[config.mk]
export PLATFORM = asap7
export DESIGN_NAME = qspi_flash_arbiter
export DESIGN_NICKNAME = d
export VERILOG_FILES = /design/src/rtl/qspi_flash_arbiter.sv
export SDC_FILE = /design/constraint.sdc
export NUM_CORES = 1
export LEC_CHECK = 0
export BUFFER_PORTS_ARGS = -buffer_cell BUFx3_ASAP7_75t_R
export CAP_MARGIN = 40
export CORE_MARGIN = 1.5
export CORE_UTILIZATION = 55
export CORNER = TC
export DETAILED_ROUTE_END_ITERATION = 7
export HOLD_SLACK_MARGIN = 10.0
export PLACE_DENSITY = 0.82
export SYNTH_ARGS = -nofsm -noshare
export SYNTH_HDL_FRONTEND = slang
export SYNTH_SLANG_ARGS = --single-unit
[constraint.sdc]
# times in ps, capacitances in fF
create_clock -name clk -period 489 [get_ports clk]
set_clock_uncertainty 5 [all_clocks]
set_input_delay 97.8 -clock clk [delete_from_list [all_inputs] [get_ports clk]]
set_output_delay 97.8 -clock clk [all_outputs]
set_load 1 [all_outputs]
[src/rtl/qspi_flash_arbiter.sv]
// Two-requester arbiter for the shared configuration QSPI flash pads.
// Grants exclusive ownership, muxes the owner's pad controls, and enforces a guard gap and a watchdog.
module qspi_flash_arbiter #(
  parameter int GUARD_CYCLES   = 8,
  parameter int TIMEOUT_CYCLES = 65536,
  parameter int CNT_W          = 17
) (
  input  logic       clk,
  input  logic       rst,
  input  logic       req0,
  output logic       gnt0,
  input  logic       ss0_o,
  input  logic       ss0_t,
  input  logic [3:0] io0_o,
  input  logic [3:0] io0_t,
  output logic [3:0] io0_i,
  input  logic       req1,
  output logic       gnt1,
  input  logic       ss1_o,
  input  logic       ss1_t,
  input  logic [3:0] io1_o,
  input  logic [3:0] io1_t,
  output logic [3:0] io1_i,
  output logic       ss_o,
  output logic       ss_t,
  output logic [3:0] io_o,
  output logic [3:0] io_t,
  input  logic [3:0] io_i,
  output logic [1:0] owner,
  output logic       timeout
);

  typedef enum logic [1:0] {IDLE = 2'd0, OWN = 2'd1, GUARD = 2'd2} state_t;

  localparam logic [7:0]       GUARD_LAST = 8'(GUARD_CYCLES - 1);
  localparam logic [CNT_W-1:0] WD_LAST    = CNT_W'(TIMEOUT_CYCLES - 1);
  localparam bit               WD_EN      = (TIMEOUT_CYCLES != 0);

  state_t           state_q, state_d;
  logic [1:0]       owner_q, owner_d;
  logic             last_owner_q, last_owner_d;
  logic             lockout0_q, lockout0_d;
  logic             lockout1_q, lockout1_d;
  logic [7:0]       guard_q, guard_d;
  logic [CNT_W-1:0] wdog_q, wdog_d;
  logic             timeout_q, timeout_d;

  logic elig0, elig1, own_req, other_elig;

  always_ff @(posedge clk) begin
    if (rst) begin
      state_q      <= IDLE;
      owner_q      <= 2'b00;
      last_owner_q <= 1'b1;
      lockout0_q   <= 1'b0;
      lockout1_q   <= 1'b0;
      guard_q      <= '0;
      wdog_q       <= '0;
      timeout_q    <= 1'b0;
    end else begin
      state_q      <= state_d;
      owner_q      <= owner_d;
      last_owner_q <= last_owner_d;
      lockout0_q   <= lockout0_d;
      lockout1_q   <= lockout1_d;
      guard_q      <= guard_d;
      wdog_q       <= wdog_d;
      timeout_q    <= timeout_d;
    end
  end

  assign elig0      = req0 & ~lockout0_q;
  assign elig1      = req1 & ~lockout1_q;
  assign own_req    = owner_q[0] ? req0  : req1;
  assign other_elig = owner_q[0] ? elig1 : elig0;

  always_comb begin
    state_d      = state_q;
    owner_d      = owner_q;
    last_owner_d = last_owner_q;
    guard_d      = guard_q;
    wdog_d       = wdog_q;
    timeout_d    = 1'b0;
    // A lockout survives only while its request stays high.
    lockout0_d   = lockout0_q & req0;
    lockout1_d   = lockout1_q & req1;

    case (state_q)
      IDLE: begin
        if (elig0 && (!elig1 || last_owner_q)) begin
          state_d      = OWN;
          owner_d      = 2'b01;
          last_owner_d = 1'b0;
          wdog_d       = '0;
        end else if (elig1) begin
          state_d      = OWN;
          owner_d      = 2'b10;
          last_owner_d = 1'b1;
          wdog_d       = '0;
        end
      end
      OWN: begin
        // A release on the expiry edge wins over the revoke.
        if (!own_req) begin
          state_d = GUARD;
          owner_d = 2'b00;
          guard_d = GUARD_LAST;
        end else if (WD_EN && other_elig && (wdog_q == WD_LAST)) begin
          state_d   = GUARD;
          owner_d   = 2'b00;
          guard_d   = GUARD_LAST;
          timeout_d = 1'b1;
          if (owner_q[0]) lockout0_d = 1'b1;
          else            lockout1_d = 1'b1;
        end else if (other_elig) begin
          wdog_d = wdog_q + 1'b1;
        end
      end
      GUARD: begin
        if (guard_q == 8'd0) state_d = IDLE;
        else                 guard_d = guard_q - 8'd1;
      end
      default: begin
        state_d = IDLE;
        owner_d = 2'b00;
      end
    endcase
  end

  // Pad mux follows the registered owner so the idle value appears in the cycle owner clears.
  always_comb begin
    gnt0    = (owner_q == 2'b01);
    gnt1    = (owner_q == 2'b10);
    owner   = owner_q;
    timeout = timeout_q;
    ss_o    = 1'b1;
    ss_t    = 1'b0;
    io_o    = 4'h0;
    io_t    = 4'hF;
    io0_i   = 4'h0;
    io1_i   = 4'h0;
    case (owner_q)
      2'b01: begin
        ss_o  = ss0_o;
        ss_t  = ss0_t;
        io_o  = io0_o;
        io_t  = io0_t;
        io0_i = io_i;
      end
      2'b10: begin
        ss_o  = ss1_o;
        ss_t  = ss1_t;
        io_o  = io1_o;
        io_t  = io1_t;
        io1_i = io_i;
      end
      default: ;
    endcase
  end

endmodule

# Word level (Yosys, flattened, before mapping)
# Index checks and enable logic that the tools add are counted.
dict set report totals {
  in_bits 28
  output_inout_bits 23
  register_bits 33
}
dict set report op_classes {
  muxes 40
  reduce_logical 15
  bitwise 9
  addsub 2
  eq_ne 12
}
# op count
set ops {}
lappend ops {{17-bit 2-to-1 mux} 5}
lappend ops {{17-bit case mux with 2 select lines} 1}
lappend ops {{8-bit 2-to-1 mux} 3}
lappend ops {{2-bit 2-to-1 mux} 9}
lappend ops {{17-bit by 1-bit adder with 17-bit output (second input constant)} 1}
lappend ops {{17-bit by 16-bit equality test with 1-bit output (second input constant)} 1}
lappend ops {{4-bit case mux with 2 select lines} 2}
lappend ops {{8-bit case mux with 2 select lines} 1}
lappend ops {{1-bit 2-to-1 mux} 13}
lappend ops {{2-bit case mux with 3 select lines} 2}
lappend ops {{2-bit != test (second input constant)} 5}
lappend ops {{3-bit AND reduction} 3}
lappend ops {{8-bit logical NOT} 1}
lappend ops {{4-bit 2-to-1 mux} 2}
lappend ops {{8-bit by 1-bit subtractor with 8-bit output (second input constant)} 1}
lappend ops {{3-bit != test (second input constant)} 2}
lappend ops {{2-bit nonzero test} 3}
lappend ops {{1-bit inverter} 5}
lappend ops {{5-bit AND reduction} 1}
lappend ops {{1-bit AND} 4}
lappend ops {{2-bit by 1-bit equality test with 1-bit output (second input constant)} 2}
lappend ops {{2-bit equality test (second input constant)} 2}
lappend ops {{1-bit case mux with 2 select lines} 2}
lappend ops {{3-bit OR reduction} 1}
lappend ops {{other kinds (5)} 6}

# Longest topological paths before layout
# Gate-level depths: netlist (run 1).
dict set report logic_depth {
  depth_word 7
  depth_mapped 8
  ltp_nobuf 6
}

# Worst setup path after synthesis (run 1)
# OpenSTA, ideal clock, no wires.
dict set report synth_path {
  path_kind {input-to-reg}
  from {input port req1}
  to {register wdog_q[13]}
  arrival_time_ps 293.4
  cell_stages 6
  n_path_buf 0
  required_ps 463.7
  slack_ps 170.3
  cell_sequence {AND2x2 > AO21x1 > NAND3x1 > OA21x2 > AO21x1 > AO32x2}
}
dict set report synth_between {
  elab_chain_cells 6
}
# item line
set synth_lines {}
lappend synth_lines {{from (decl)} 17} ;# input logic req1,
lappend synth_lines {{1-bit AND} 73} ;# assign elig1 = req1 & ~lockout1_q;
lappend synth_lines {{1-bit logical NOT} 90} ;# if (elig0 && (!elig1 || last_owner_q)) begin
lappend synth_lines {{1-bit logical OR} 90}
lappend synth_lines {{1-bit logical AND} 90}
lappend synth_lines {{3-bit != test (no source line) / 17-bit 2-to-1 mux (equally long branches)} -}
lappend synth_lines {{5-bit AND reduction (no source line) / 17-bit case mux with 2 select lines (equally long branches)} -}
lappend synth_lines {{to (signal assigned)} 67} ;# wdog_q <= wdog_d;
lappend synth_lines {{to (decl)} 45} ;# logic [CNT_W-1:0] wdog_q, wdog_d;
# Several ways; a longest one is shown, not always the timed one.
# A chain may end at the register's enable or synchronous reset.

# Worst setup path after layout (run 1)
dict set report layout_path {
  from {register owner_q[0], in the netlist owner[0]}
  to {output port io_o[0]}
}
dict set report layout_between {
  elab_chain_cells 2
}
# item line
set layout_lines {}
lappend layout_lines {{from (decl)} 40} ;# logic [1:0] owner_q, owner_d;
lappend layout_lines {{from (signal assigned)} 62} ;# owner_q <= owner_d;
lappend layout_lines {{2-bit equality test / 2-bit by 1-bit equality test with 1-bit output (equally long branches)} 142} ;# case (owner_q)
lappend layout_lines {{4-bit case mux with 2 select lines (*)} 142}
lappend layout_lines {{to (decl)} 26} ;# output logic [3:0] io_o,
# Mark *: on every way between the ends. The rest lies on a longest branch, timed or not.

==> impl_metrics.py, run 1 <==
metrics = {
    "flow_run": {
        "cap_violations": 0,
    },
    "logic_synthesis": {
        "yosys.cell_types.count": 32,
        "synth_top_area_cell": "DFFHQNx1",
        "synth_top_area_share_pct": 33.59,
        "syn_avg_cell_area_um2": 0.1214,
        "ys_ff_latch": 33,
        "synth_common_cells": "DFFHQNx1, INVx1, AO21x1",
        "synthCells": 236,
        "synth_most_common_cell": "DFFHQNx1",
        "synthFlopType": "DFFHQNx1",
        "synth_async_sr_flop_share_pct": 0,
        "yosys_warnings": 1,
        "syn_nets": 264,
        "syn_area_um2": 28.65,
        "ys_seq_area_share_pct": 33.59,
        "synth_area_leaders": "DFFHQNx1, AO21x1, AND3x1",
    },
    "worst_setup_path": {
        "worstSetupPathType": "reg -> out",
        "slowest_stage": "DFFHQNx1",
        "cp-end-kind": "primary output",
        "cp_max_fo": 10,
        "required_ps": 386,
        "arrival_ps": 296,
        "worstPathCellList": "INVx2 > NAND2x1 > INVx1 > AO22x1 > BUFx3",
        "slowest_delay_ps": 89,
        "start_kind": "flop",
    },
    "power_and_ir_drop": {
        "power.density_nw_per_um2": 7443,
        "peakVddDrop_v": 0.001705,
        "power_leakage_nw": 31.00,
    },
    "cts": {
        "cts_tree": "done",
        "cts_inserted_buffers": 5,
        "cts_sinks": 33,
        "clkTransAtPathRegs_ps": 35,
        "postCtsSetupRepairBufs": 0,
        "clock_path_buffers": 2,
        "clk_latency_ps": 53,
        "htreeDepth": 2,
        "cts_resized": 0,
        "cts-root-buf": "BUFx2",
        "ctsHoldBuffers": 0,
    },
    "die": {
        "core-area_um2": 50.42,
        "pin_count": 51,
        "die_y_um": 10.22,
        "dieArea_um2": 104.4,
        "rows": 26,
        "die-width_um": 10.22,
        "start_util_pct": 56.82,
    },
    "timing": {
        "drv_slew": 0,
        "fmax_ghz": 2.507,
        "fin_crit_sh_pct": 81.59,
        "tightest_slew_ps": 129.0,
        "rsz0062_at_grt": "no",
        "setup_viol": 0,
        "finalHoldViolCount": 0,
        "relSlewSlack_pct": 59.69,
        "tns_ps": 0,
        "post-route-min-period_ps": 399.0,
    },
    "drt": {
        "dr_wl_m4_um": 72,
        "drtIter0Drc": 84,
        "dr_total_vias": 2313,
        "wire_per_inst_um": 1.761,
        "wl_m2_um": 218,
        "dr.pass1.iters": 3,
        "viasPerCell": 6.904,
        "drtAntennaViolNets": 0,
        "m3_length_um": 262,
        "routed_wl_um": 590,
        "drcViolationCount": 0,
    },
    "grt": {
        "grt_pass1_vias": 2025,
        "grt_overflow": 0,
        "grt_pass1_wl_um": 935,
        "grt_max_degree": 21,
        "grt_use_total_pct": 6.998,
    },
    "place": {
        "dp_hpwl_um": 453.9,
        "gp_congestion": 0.5488,
        "placed_area_um2": 33.53,
        "port_buffers": 50,
    },
    "finish": {
        "ff_latch_area_um2": 9.623,
        "syn_to_final_growth_pct": 19.80,
        "fin_nets": 310,
        "fin_area_um2": 34.32,
        "num-fill-cells": 279,
        "multi_input_area_um2": 16.74,
        "n_antenna_cell": 0,
        "drive_gt1_share_pct": 34.28,
    },
    "min_path": {
        "hp-class": "reg -> reg",
    },
    "outcome": {
        "outcome": "complete, no violations",
    },
}
## logic make-up after synthesis
kind of cell	Yosys count	synth area share, %
compound gates	76	29.77
buf+inv	40	7.990
flops	33	33.59
simple gates	87	28.65
## power breakdown
group          internal, mW  total, mW  switching, mW
clock network        0.0239     0.0530         0.0291
logic                0.0492      0.100         0.0508
registers            0.0919      0.102         0.0105
total                 0.165      0.255         0.0904
## area by class of cell
type	instances	share of cell area (%)
well taps	52	4.418
clock inverters	1	0.2974
multi-input cells	163	48.77
clock buffers	7	1.997
inverters	29	3.738
repair buffers	50	12.74
flip-flops and latches	33	28.04
## layout by cell type (no fill, tap or decap), types with 3 or more instances in the layout
cell type and instances:
BUFx3 50, INVx1 28, OR5x1 3, OA211x2 8
AO22x1 6, OA22x2 5, DFFHQNx1 33, AO32x1 3
OR2x2 8, AO21x1 25, OA21x2 6, AND3x1 19
AND2x2 9, NOR2x1 9, OR3x1 14, AOI21x1 7
BUFx2 5, AND4x1 5, AOI211x1 3, NAND2x1 11
OAI21x1 10
## metrics by stage
| stage | utilization (%) | hold WS, ps | setup WS [ps] | power (mW) | cells |
|---|---|---|---|---|---|
| after global placement | 66.51 | 52.59 | 140.5 | 0.2049 | 327 |
| after floorplan | - | 49.20 | 170.3 | 0.1834 | 236 |
| after CTS | 68.07 | 52.00 | 91.67 | 0.2561 | 335 |
| after global routing | 68.07 | 53.84 | 76.05 | 0.2641 | 335 |
| after detailed placement | 66.51 | 52.87 | 136.3 | 0.2060 | 327 |
| final | 68.07 | 52.03 | 90.04 | 0.2555 | 335 |
## path summary, 6_finish.rpt
check / depth (start not counted) / start / slack [ps] / end
max: 5 / owner[0]$_SDFFE_PP0P_ / 90 / io_o[0]
min: 1 / wdog_q[16]$_SDFFE_PP0P_ / 52 / wdog_q[16]$_SDFFE_PP0P_
max reg2reg: 6 / wdog_q[0]$_SDFFE_PP0P_ / 132 / wdog_q[13]$_SDFFE_PP0P_
min reg2reg: 1 / wdog_q[16]$_SDFFE_PP0P_ / 52 / wdog_q[16]$_SDFFE_PP0P_
## state kept, by name (all words and copies together) (netlist names)
| register | cells |
|---|---|
| last_owner_q | 1 |
| lockout0_q | 1 |
| owner | 2 |
| state_q | 2 |
| guard_q | 8 |
| wdog_q | 17 |
| lockout1_q | 1 |
| timeout | 1 |
## metal layers
layer	share of wire [%]	vias up	global-route usage (%)
M7	0	-	0
M5	6.1	0	2.475
M1	-	934	-
M2	37	1195	16.45
M4	12	38	2.627
M3	44	146	12.68
M6	0	0	0
## worst max-delay path: cells and delay by family (launching register included)
family / cells / cell delay [ps]
DFF: 1 / 89
and+or+nand+nor: 1 / 38
buffers and inverters: 3 / 83
AOI/OAI and AO/OA: 1 / 32
Power figures use the tool's default switching activity.
==> run 2: changes to the inputs <==
Settings changed: ABC_AREA from default to 1, CORE_UTILIZATION 55 to 51, PLACE_DENSITY 0.82 to 0.78.
Clock period 489 ps to 353 ps, I/O delays scaled along.
==> run 2 against run 1 <==
Critical path depth decreased by 1. Area after synthesis increased by 23%. Setup slack got worse by 75 ps. First-iteration DRC count decreased by 6.0%. Global-route usage decreased by 0.62 points. Die area increased by 22%. Final area increased by 21%. Total power increased by 10%. Routed wire length increased by 9.7%. Utilization decreased by 5.9 points. Critical endpoint is now io_o[3]. Largest power group unchanged.
==> impl_metrics.py, run 2 <==
metrics = {
    "finish": {
        "regMostFlops": "wdog_q",
        "num-fill-cells": 365,
        "fin_nets": 379,
        "final_cell_mix": "BUFx3, INVx1, AOI21x1",
        "reg_top3": "wdog_q (17), guard_q (8)",
        "syn_to_final_growth_pct": 18.44,
        "drive_gt1_share_pct": 25.07,
        "layout_commonest_cell": "BUFx3",
        "n_antenna_cell": 0,
        "largest_register_ffs": 17,
        "postLayoutCoreUtil_pct": 62.14,
    },
    "die": {
        "rows": 30,
        "die_y_um": 11.30,
        "core-area_um2": 66.92,
        "dieArea_um2": 127.6,
        "pin_count": 51,
        "start_util_pct": 52.46,
        "die-width_um": 11.30,
    },
    "min_path": {
        "hp-start": "req1",
        "holdPathStages": 3,
        "worstHoldEndpoint": "lockout1_q$_SDFF_PP0_",
        "hp-class": "in -> reg",
    },
    "power_and_ir_drop": {
        "pwr-share-clk_pct": 20.9,
        "internal-power_mw": 0.1790,
        "power_frac_seq_pct": 44.0,
        "peakVddDrop_v": 0.001690,
        "p_sw_mw": 0.1026,
        "switching_share_pct": 36.45,
        "power_leakage_nw": 35.42,
        "combPwrFrac_pct": 35.1,
        "power.density_nw_per_um2": 6773,
    },
    "timing": {
        "relSlewSlack_pct": 72.42,
        "setup_viol": 0,
        "fmax_ghz": 2.959,
        "tns_ps": 0,
        "tightest_slew_ps": 88.27,
        "drv_slew": 0,
        "fin_crit_sh_pct": 95.74,
        "finalHoldViolCount": 0,
        "post-route-min-period_ps": 338.0,
        "rsz0062_at_grt": "no",
    },
    "cts": {
        "clk_latency_ps": 51,
        "cts_tree": "done",
        "clkTransAtPathRegs_ps": 31,
        "cts_inserted_buffers": 5,
        "ctsHoldBuffers": 0,
        "cts_resized": 0,
        "clock_path_buffers": 2,
        "cts_sinks": 33,
        "htreeDepth": 2,
        "postCtsSetupRepairBufs": 0,
        "cts-root-buf": "BUFx2",
    },
    "worst_setup_path": {
        "critPathBufInv": 2,
        "worstSetupPathType": "reg -> out",
        "required_ps": 277,
        "cp_top_family": "flip-flops",
        "cp_max_fo": 11,
        "start_kind": "flop",
        "slowest_stage": "DFFHQNx1",
        "cp-end-kind": "primary output",
        "r2r_setup_slack_ps": 33,
        "worstPathCellList": "INVx2 > NOR2x1 > AO22x1 > BUFx3",
        "slowest_delay_ps": 75,
        "r2r_end": "wdog_q[11]$_SDFFE_PP0P_",
        "r2r-start": "owner[0]$_SDFFE_PP0P_",
        "arrival_ps": 262,
        "r2r_cells": 8,
    },
    "grt": {
        "grt_pass1_vias": 2314,
        "grt_use_total_pct": 6.382,
        "grt_max_degree": 16,
        "grt_overflow": 0,
        "grt_pass1_wl_um": 1061,
    },
    "drt": {
        "dr_total_vias": 2572,
        "wire_per_inst_um": 1.574,
        "dr.pass1.iters": 2,
        "drtAntennaViolNets": 0,
        "drtIter0Drc": 79,
        "drcViolationCount": 0,
        "viasPerCell": 6.258,
        "routed_wl_um": 647,
    },
    "logic_synthesis": {
        "synth_most_common_cell": "INVx1",
        "yosys.cell_types.count": 27,
        "synthCells": 295,
        "synth_top_area_cell": "DFFHQNx1",
        "synth_area_leaders": "DFFHQNx1, AOI21x1, NAND3x1",
        "syn_nets": 323,
        "syn_area_um2": 35.11,
        "ys_seq_area_share_pct": 27.41,
        "syn_avg_cell_area_um2": 0.1190,
        "ys_ff_latch": 33,
        "yosys_warnings": 1,
        "synth_async_sr_flop_share_pct": 0,
        "synthFlopType": "DFFHQNx1",
        "synth_common_cells": "INVx1, AOI21x1, NAND2x1",
        "synth_top_area_share_pct": 27.41,
    },
    "place": {
        "dp_hpwl_um": 512.3,
        "port_buffers": 50,
        "gp_congestion": 0.5547,
    },
    "outcome": {
        "outcome": "complete, no violations",
    },
    "flow_run": {
        "cap_violations": 0,
    },
}
## run 2: cell count changes after synthesis, moves of 7 or more
cell / change
AOI21x1: +28
INVx1: +24
NAND2x1: +23
NAND3x1: +23
NOR2x1: +18
OR3x1: -14
AND3x1: -9
AO21x1: -8
OA211x2: -8
OR2x2: -7
## run 2: worst max-delay path by stage
stage                     slack [ps]                      end  depth (start not counted)                   start
after floorplan                   62  state_q[0]$_SDFFE_PP0P_                          7  wdog_q[0]$_SDFFE_PP0P_
after global placement            44  wdog_q[11]$_SDFFE_PP0P_                          8                    req1
after detailed placement          39  wdog_q[11]$_SDFFE_PP0P_                          8   owner[0]$_SDFFE_PP0P_
after CTS                         12                  io_o[3]                          4   owner[1]$_SDFFE_PP0P_
after global routing             0.8                  io_o[1]                          4   owner[1]$_SDFFE_PP0P_
final                             15                  io_o[3]                          4   owner[1]$_SDFFE_PP0P_
## run 2: logic make-up (layout without fill, tap and decap cells)
kind of cell | Yosys count | in the layout | synth area share, %
buffers and inverters | 65 | 121 | 9.801
and+or+nand+nor | 109 | 109 | 33.93
DFF | 33 | 33 | 27.41
xor gates and xnor gates | 4 | 4 | 1.827
AOI/OAI and AO/OA | 84 | 84 | 27.03
## run 2: routing by layer
layer	routed length, µm	share of wire [%]	vias to the layer above	global-route usage [%]
M1	-	-	1067	-
M2	273	42	1363	15.37
M3	295	46	125	12.20
M4	64	9.9	17	2.023
M5	14	2.2	0	1.428
M6	0	0	0	0
M7	0	0	-	0
## run 2: final cells by class
| type | instances | area (µm²) | area share (%) |
|---|---|---|---|
| repair buffers | 58 | 5.074 | 12.20 |
| multi-input cells | 197 | 22.05 | 53.02 |
| flip-flops and latches | 33 | 9.623 | 23.14 |
| clock buffers | 7 | 0.5540 | 1.332 |
| inverters | 56 | 2.537 | 6.101 |
| well taps | 60 | 1.750 | 4.208 |
## run 2: through the flow
stage / std cells / cell area (µm²) / total power [mW] / hold slack (ps) / setup slack [ps]
2_1_floorplan: 295 / 35.11 / 0.2030 / 45.84 / 62.39
3_3_place_gp: 404 / 41.03 / 0.2275 / 47.59 / 43.72
3_5_place_dp: 404 / 41.03 / 0.2283 / 47.48 / 38.89
4_1_cts: 411 / 41.58 / 0.2830 / 34.12 / 12.22
5_1_grt: 411 / 41.58 / 0.2912 / 32.22 / 0.7539
6_report: 411 / 41.58 / 0.2816 / 34.64 / 15.03
## run 2: worst register-to-register path, stage delays in order, from the launching register on
cell and delay [ps]:
DFFHQNx1 79, INVx4 24, AO21x1 30, OAI21x1 17, NOR2x1 30, NAND2x2 46, INVx2 48, NAND2x1 27
AOI21x1 13
## run 2: power by group through the flow
| stage | combinational [mW] | sequential, mW | clock [mW] |
|---|---|---|---|
| after floorplan | 0.0754 | 0.128 | 0 |
| after global placement | 0.0988 | 0.129 | 0 |
| after detailed placement | 0.0995 | 0.129 | 0 |
| after CTS | 0.0997 | 0.124 | 0.0594 |
| after global routing | 0.104 | 0.124 | 0.0628 |
| final | 0.0990 | 0.124 | 0.0589 |
==> run 3: changes to the inputs <==
Settings changed: CAP_MARGIN 40 to default, CORE_UTILIZATION 51 to 55, PLACE_DENSITY 0.78 to 0.8.
Clock period 353 ps to 360 ps, I/O delays scaled along.
==> run 3 against run 2 <==
Die area shrank 5.4%. Via count shrank 3.8%. Final area about the same. Largest cell class unchanged. Largest power group unchanged. Combinational power fell by 2.4%. Critical endpoint is now io_o[2].
==> impl_metrics.py, run 3 (synthesis gave the netlist of run 2 again) <==
metrics = {
    "outcome": {
        "outcome": "complete, no violations",
    },
    "timing": {
        "finalHoldViolCount": 0,
        "tightest_slew_ps": 107.3,
        "rsz0062_at_grt": "no",
        "drv_slew": 0,
        "fin_hold_ws_ps": 32.87,
        "final.setup.worst_slack_ps": 18.46,
        "post-route-min-period_ps": 341.5,
        "fmax_ghz": 2.928,
        "setup_viol": 0,
        "tns_ps": 0,
        "relSlewSlack_pct": 66.46,
        "fin_crit_sh_pct": 94.87,
    },
    "place": {
        "dp_hpwl_um": 506,
        "dp.cells": 399,
        "preCtsSetupSlack_ps": 46.10,
        "port_buffers": 50,
        "placed_area_um2": 40.77,
        "gp_congestion": 0.5729,
    },
    "die": {
        "pin_count": 51,
        "dieArea_um2": 120.8,
        "die_y_um": 10.99,
        "rows": 29,
        "die-width_um": 10.99,
        "start_util_pct": 56.49,
        "core-area_um2": 62.15,
    },
    "power_and_ir_drop": {
        "internal-power_mw": 0.1886,
        "peakVddDrop_v": 0.002122,
        "power.total_mw": 0.2919,
        "switching_share_pct": 35.37,
        "power_frac_seq_pct": 41.6,
        "combPwrFrac_pct": 33.1,
        "power_leakage_nw": 35.55,
        "power.density_nw_per_um2": 7022,
        "p_sw_mw": 0.1032,
        "pwr-share-clk_pct": 25.3,
    },
    "drt": {
        "drtIter0Drc": 20,
        "viasPerCell": 6.076,
        "dr_total_vias": 2473,
        "dr.pass1.iters": 4,
        "drcViolationCount": 0,
        "wire_per_inst_um": 1.565,
        "dr_wl_m4_um": 45,
        "wl_m2_um": 259,
        "drtAntennaViolNets": 0,
        "m3_length_um": 304,
        "routed_wl_um": 637,
    },
    "finish": {
        "regMostFlops": "wdog_q",
        "largest_register_ffs": 17,
        "n_antenna_cell": 0,
        "drive_gt1_share_pct": 24.64,
        "final_cell_mix": "BUFx3, INVx1, AOI21x1",
        "num-fill-cells": 344,
        "layout_commonest_cell": "BUFx3",
        "reg_top3": "wdog_q (17), guard_q (8)",
        "fin_area_um2": 41.57,
        "fin_nets": 376,
        "stdcell_count": 407,
        "syn_to_final_growth_pct": 18.40,
        "postLayoutCoreUtil_pct": 66.88,
    },
    "grt": {
        "grt_overflow": 0,
        "grt_pass1_wl_um": 1036,
        "grt_pass1_vias": 2351,
        "grt_use_total_pct": 6.420,
        "grt_max_degree": 28,
    },
    "cts": {
        "cts_resized": 0,
        "cts_inserted_buffers": 5,
        "cts-root-buf": "BUFx2",
        "clock_path_buffers": 2,
        "cts_sinks": 33,
        "ctsHoldBuffers": 0,
        "postCtsSetupRepairBufs": 0,
        "clkTransAtPathRegs_ps": 33,
        "cts_tree": "done",
        "clk_latency_ps": 53,
        "htreeDepth": 2,
    },
    "worst_setup_path": {
        "cp_max_fo": 11,
        "start_kind": "flop",
        "arrival_ps": 265,
        "required_ps": 283,
        "cp-end-kind": "primary output",
        "worstSetupPathType": "reg -> out",
    },
    "flow_run": {
        "cap_violations": 0,
    },
    "min_path": {
        "hp-class": "in -> reg",
    },
}
[run 3: cell types whose count changed in the layout (fill, tap and decap cells not counted), sizes merged]
cell  previous run  this run
BUF             65        63
[run 3: final timing paths]
path	start	endpoint	slack (ps)	depth (start not counted)
setup reg to reg	state_q[1]$_SDFFE_PP0P_	wdog_q[14]$_SDFFE_PP0P_	39	10
hold / removal	req1	lockout1_q$_SDFF_PP0_	33	3
hold reg to reg	lockout1_q$_SDFF_PP0_	lockout1_q$_SDFF_PP0_	46	1
setup / recovery	owner[0]$_SDFFE_PP0P_	io_o[2]	18	4
[run 3: layer usage]
layer	vias up	track usage, %	part of all wire, %
M4	35	1.774	7.1
M2	1260	14.28	41
M6	0	0	0
M3	116	12.89	48
M7	-	0	0
M5	0	2.172	4.2
M1	1062	-	-
[run 3: layout make-up]
type	instances	area (µm²)	area share (%)
clock buffer	8	0.8019	1.929
multi-input combinational	197	22.05	53.03
tap	58	1.691	4.069
inverter	56	2.537	6.103
timing repair buffer	55	4.870	11.72
sequential	33	9.623	23.15
[run 3: worst max-delay path, cell delays in order, from the launching register on]
cell and delay [ps]:
DFFHQNx1 79, INVx4 26, NOR2x1 43, AO22x1 44
BUFx3 19
[run 3: power by group through the flow]
| stage | registers [mW] | logic, mW | clock network, mW |
|---|---|---|---|
| after floorplan | 0.125 | 0.0739 | 0 |
| after global routing | 0.122 | 0.101 | 0.0773 |
| after global placement | 0.126 | 0.0960 | 0 |
| after CTS | 0.121 | 0.0972 | 0.0747 |
| final | 0.121 | 0.0966 | 0.0739 |
| after detailed placement | 0.126 | 0.0969 | 0 |
